**src/rtl/ram_scan_reader.sv**
```systemverilog
// Scans a synchronous-read RAM address by address, dwelling between reads,
// and holds the last captured address/word pair for display.
module ram_scan_reader #(
    parameter int ADDR_W         = 5,
    parameter int DATA_W         = 4,
    parameter int TICKS_PER_STEP = 50_000_000
) (
    input  logic              CLOCK_50,
    input  logic              reset_n,
    input  logic              enable,
    input  logic              hold,
    output logic [ADDR_W-1:0] rd_addr,
    output logic              rd_en,
    input  logic [DATA_W-1:0] rd_data,
    output logic [ADDR_W-1:0] disp_addr,
    output logic [DATA_W-1:0] disp_data,
    output logic              disp_valid,
    output logic              sample,
    output logic              wrap
);

    localparam int CNT_W = $clog2(TICKS_PER_STEP + 1);
    localparam logic [CNT_W-1:0]  CNT_LAST = CNT_W'(TICKS_PER_STEP - 1);
    localparam logic [CNT_W-1:0]  CNT_ONE  = CNT_W'(1);
    localparam logic [ADDR_W-1:0] ADDR_ONE = ADDR_W'(1);

    typedef enum logic [1:0] {
        ST_IDLE  = 2'd0,
        ST_ISSUE = 2'd1,
        ST_DATA  = 2'd2,
        ST_WAIT  = 2'd3
    } state_t;

    state_t            state_q;
    logic [CNT_W-1:0]  cnt_q;
    logic [ADDR_W-1:0] rd_addr_q;
    logic [ADDR_W-1:0] disp_addr_q;
    logic [DATA_W-1:0] disp_data_q;
    logic              disp_valid_q;
    logic              sample_q;
    logic              wrap_q;

    always_ff @(posedge CLOCK_50 or negedge reset_n) begin
        if (!reset_n) begin
            state_q      <= ST_IDLE;
            cnt_q        <= '0;
            rd_addr_q    <= '0;
            disp_addr_q  <= '0;
            disp_data_q  <= '0;
            disp_valid_q <= 1'b0;
            sample_q     <= 1'b0;
            wrap_q       <= 1'b0;
        end else begin
            sample_q <= 1'b0;
            wrap_q   <= 1'b0;
            case (state_q)
                ST_IDLE: begin
                    if (enable) state_q <= ST_ISSUE;
                end
                // enable is deliberately ignored here so a started read always completes
                ST_ISSUE: begin
                    state_q <= ST_DATA;
                end
                ST_DATA: begin
                    disp_data_q  <= rd_data;
                    disp_addr_q  <= rd_addr_q;
                    disp_valid_q <= 1'b1;
                    sample_q     <= 1'b1;
                    wrap_q       <= (rd_addr_q == '1);
                    rd_addr_q    <= rd_addr_q + ADDR_ONE;
                    cnt_q        <= '0;
                    state_q      <= enable ? ST_WAIT : ST_IDLE;
                end
                ST_WAIT: begin
                    if (!enable) begin
                        state_q <= ST_IDLE;
                        cnt_q   <= '0;
                    end else if (!hold) begin
                        if (cnt_q == CNT_LAST) begin
                            state_q <= ST_ISSUE;
                            cnt_q   <= '0;
                        end else begin
                            cnt_q <= cnt_q + CNT_ONE;
                        end
                    end
                end
                default: state_q <= ST_IDLE;
            endcase
        end
    end

    assign rd_en      = (state_q == ST_ISSUE);
    assign rd_addr    = rd_addr_q;
    assign disp_addr  = disp_addr_q;
    assign disp_data  = disp_data_q;
    assign disp_valid = disp_valid_q;
    assign sample     = sample_q;
    assign wrap       = wrap_q;

endmodule
```
**config.mk**
```make
export PLATFORM = asap7
export DESIGN_NAME = ram_scan_reader
export DESIGN_NICKNAME = d
export VERILOG_FILES = /design/src/rtl/ram_scan_reader.sv
export SDC_FILE = /design/constraint.sdc
export NUM_CORES = 1
export LEC_CHECK = 0
export BUFFER_PORTS_ARGS = -buffer_cell BUFx2_ASAP7_75t_R
export CAP_MARGIN = 20
export CORE_ASPECT_RATIO = 0.5
export CORE_MARGIN = 1
export CORE_UTILIZATION = 59
export CORNER = TC
export CTS_CLUSTER_DIAMETER = 25
export DETAILED_ROUTE_END_ITERATION = 16
export GPL_TIMING_DRIVEN = 0
export PLACE_DENSITY = 0.89
export SYNTH_ARGS = -nofsm -noshare
export SYNTH_HDL_FRONTEND = slang
export SYNTH_SLANG_ARGS = --single-unit
export TNS_END_PERCENT = 20
```
**constraint.sdc**
```tcl
# times in ps, capacitances in fF
create_clock -name CLOCK_50 -period 340 [get_ports CLOCK_50]
set_input_delay 17 -clock CLOCK_50 [delete_from_list [all_inputs] [get_ports CLOCK_50]]
set_output_delay 17 -clock CLOCK_50 [all_outputs]
set_load 3 [all_outputs]
```
* Yosys cells after proc, flatten, opt, wreduce, memory -nomap -nowiden
Index checks and enable logic that the tools add are counted.
Operators by class: mux-type cells 12, reductions and logical operators 4, add/subtract/negate cells 2, equality and inequality tests 8
Operators by type and width (count):
- 26-bit 2-to-1 mux | 3
- 26-bit one-hot mux with 2 select lines | 1
- 26-bit by 1-bit adder with 26-bit output (second input constant) | 1
- 26-bit == test (second input constant) | 1
- 2-bit 2-to-1 mux | 5
- 2-bit one-hot mux with 4 select lines | 1
- 3-bit inequality test (second input constant) | 2
- 5-bit by 1-bit adder with 5-bit output (second input constant) | 1
- 5-bit == test (second input constant) | 1
- 2-bit == test (second input constant) | 2
- 3-bit AND reduction | 1
- 2-bit by 1-bit == test with 1-bit output (second input constant) | 1
- 2-bit logical NOT | 1
- 1-bit 2-to-1 mux | 2
- 2-bit inequality test (second input constant) | 1
- 2-bit AND reduction | 1
- 2-bit nonzero test | 1
Word-level totals: register bits 45, input bits 8

* Depth between registers and ports, before layout
depth in word-level cells 5, depth in mapped cells 7, gate-level depth less buffers 5

* Worst setup path before layout
No wires, ideal clock.
path kind reg2reg, start point register cnt_q[2], end point register cnt_q[11], path buffers 1, data required time 320.1 ps, slack 46.0 ps, arrival 274.1 ps, cell stages (with the launch flop) 7, library setup time 19.9 ps, path through DFFASRHQNx1 > OR4x1 > OR4x1 > BUFx6f > OR4x1 > NAND2x1 > AND3x2
Between the ends: cells in the longest elaborated chain, start to end 5, elaborated cells between the ends (all ways) 6, those cells by class add/sub (1); eq/ne (1); mux (4)
RTL lines:
- from (decl) | RTL line 35 | logic [CNT_W-1:0] cnt_q;
- from (signal assigned) | RTL line 83 | cnt_q <= cnt_q + CNT_ONE;
- 26-bit by 1-bit adder with 26-bit output / 26-bit == test (equally long branches) | RTL line 83, 79
- 26-bit 2-to-1 mux (*) | RTL line 79 | if (cnt_q == CNT_LAST) begin
- 26-bit 2-to-1 mux (*) | RTL line 78 | end else if (!hold) begin
- 26-bit 2-to-1 mux (*) | RTL line 75 | if (!enable) begin
- 26-bit one-hot mux with 2 select lines (*) | RTL line 56 | case (state_q)
Every way passes the cells marked *; elsewhere a longest branch is shown, timed or not. The select of a mux whose other input is x is not followed. A chain may end at the register's enable or synchronous reset.

* Worst setup path after layout
Ends and elaborated chain as after synthesis.

==> flow_summary.toml <==
[clock_network]
cts_buffers = 5
cts_setup_buffers = 0
ctsHoldBuffers = 7
clk_latency_ps = 57
post_cts_resized = 0
cts_buffer_depth = 2
cts-root-buf = "BUFx2"
clkTransAtPathRegs_ps = 46
cts_max_level = 2
cts.sinks = 45
cts_tree = "done"

[setup_path]
rr_startpoint = "cnt_q[2]"
arrival_ps = 357
r2r_slack_ps = 22
reg2reg_to = "cnt_q[11]"
critPathLaunchType = "flop"
end_kind = "flop"
worstRegToRegCells = 6
critPathKind = "reg -> reg"
worst_ep_required_time_ps = 380
crit_fanout = 9

[place]
port_buffers = 25
hpwl_um = 394.4
gp_congestion = 0.5561
dpl.cell_count = 323

[grt]
grt_max_degree = 46
gr-usage-all-layers_pct = 7.833
globalRoutem4Util_pct = 2.467
use_m3_pct = 16.67
grt.m2_usage_pct = 17.13
grt_pass1_vias = 2123
grt_pass1_wl_um = 916
grt_overflow = 0
grt_busiest_layer = "M2"

[sta]
layout_worst_path_cycle_share_pct = 93.49
setup_tns_ps = 0
tightest_slew_ps = 190.2
period_needed_ps = 317.9
setup_violations = 0
finalMaxSlewViolations = 0
hold_viol = 0
skew_ps = 7.195
rsz0062_at_grt = "false"
whs_ps = 2.282
timing.fmax_mhz = 3146
slew-limit-headroom_pct = 40.57

[cells_and_area]
ff_latch_area_um2 = 17.06
nets = 310
diodes = 0
n_fill_cell = 249
multi_input_area_um2 = 13.40
final_cell_count_no_fill = 341
drive_gt1_share_pct = 30.03
final_cell_mix = "45 x BUFx2, 45 x DFFASRHQNx1, 45 x TIEHIx1, 34 x INVx1, 23 x OR3x1"
area_growth_pct = 19.53

[floorplan]
dieHeight_um = 7.253
start_util_pct = 60.58
fp.coreArea_um2 = 53.74
num_io_pins = 26
die_area_um2 = 90.70
row_count = 19
fp.dieW_um = 12.51

[worst_hold_path]
hold_depth = 4
min_from = "rd_data[1]"
hold_path_end = "disp_data[1]"
min_path_type = "in -> reg"

[synth]
yosysWarnings = 1
synth_area_per_cell_um2 = 0.1507
synth.distinct_cells = 26
ys_seq_area_share_pct = 52.40
ys_ff_latch = 45
synth_cells = 216
syn_area_um2 = 32.56

[routing]
post-route-drc-count = 0
first_pass_iters = 2
wirelength_um = 551
vias = 2275
ant_nets = 0
viasPerCell = 6.672
wire_per_inst_um = 1.616
drt_iter0_markers = 74

[power_and_ir_drop]
powerDensity_mw_per_mm2 = 11240
ir_drop_v = 0.006979
leakagePower_nw = 25.59
p_total_w = 0.0004374

[run]
max_cap_violations = 0

[run_status]
status = "complete, no violations"
-- stage by stage --
step	cell area, um^2	utilization (%)	worst slack [ps]
after detailed placement	37.41	69.61	32.92
after global placement	37.41	69.61	40.24
after CTS	38.70	72.00	24.13
final	38.91	72.41	22.15
after global routing	38.91	72.41	20.63
after floorplan	34.48	-	46.03
-- cells by family (layout without fill, tap and decap cells) --
group | Yosys count | in the layout | synth area share (%)
AO/OA/AOI/OAI | 37 | 37 | 13.12
XOR/XNOR | 10 | 10 | 4.926
buffers and inverters | 41 | 84 | 6.314
flip-flops | 45 | 45 | 52.40
other | 1 | 45 | 0.1343
AND/OR/NAND/NOR | 82 | 82 | 23.11
-- power by group --
part | internal (W) | total [W] | switching [W] | leakage (nW)
combinational | 0.0000775 | 0.000176 | 0.0000983 | 17.7
sequential | 0.000158 | 0.000177 | 0.0000191 | 7.03
clock | 0.0000309 | 0.0000844 | 0.0000535 | 0.904
-- cell type report --
type / count / share of cell area (%)
plain buffers: 6 / 1.311
inverters: 35 / 3.972
well taps: 38 / 2.848
tie cells: 45 / 5.058
flip-flops and latches: 45 / 43.84
clock buffers: 6 / 1.461
clock inverters: 2 / 0.5245
multi-input cells: 129 / 34.43
repair buffers: 35 / 6.557
-- registers in the layout (all words and copies together), names as in the netlist --
register and flops:
rd_addr 5, state_q 2, disp_valid 1, cnt_q 26, disp_data 4, disp_addr 5
sample 1, wrap 1
-- worst max path at each step --
stage,start,endpoint,slack [ps],depth (start not counted)
global placement,cnt_q[0],cnt_q[11],40,6
detailed placement,cnt_q[2],cnt_q[11],33,6
floorplan,cnt_q[2],cnt_q[11],46,6
finish,cnt_q[2],cnt_q[11],22,6
CTS,cnt_q[2],cnt_q[11],24,6
global route,cnt_q[2],cnt_q[11],21,6
-- synthesized netlist by cell type (all sizes together) --
library cell / count / share of area (%)
NAND2: 10 / 2.7
AO21: 7 / 1.9
OR3: 23 / 6.2
AND4: 2 / 0.63
BUF: 6 / 1.6
INV: 35 / 4.7
XOR2: 3 / 1.5
OR5: 1 / 0.36
AND2: 6 / 1.6
AO31: 2 / 1.4
OR2: 6 / 1.6
AND5: 2 / 0.72
NOR3: 1 / 0.49
XNOR2: 7 / 3.4
OR4: 10 / 3.1
OA21: 7 / 2.2
OAI21: 11 / 3.9
AO221: 1 / 0.45
TIEHI: 1 / 0.13
OA211: 9 / 3.2
AND3: 16 / 4.3
NOR2: 5 / 1.3
DFFASRHQN: 45 / 52
-- layer usage --
layer	routed length, um	share of wire (%)
M2	185	34
M3	282	51
M6	0	0
M4	65	12
M5	17	3.1
M7	0	0
-- critical path, stage by stage (launching register included) --
cell and delay (ps):
DFFASRHQNx1 82, OR4x1 60, OR4x1 48, BUFx6f 24
OR4x1 43, NAND2x1 14, AND3x2 29
(Power assumes the default switching activity.)
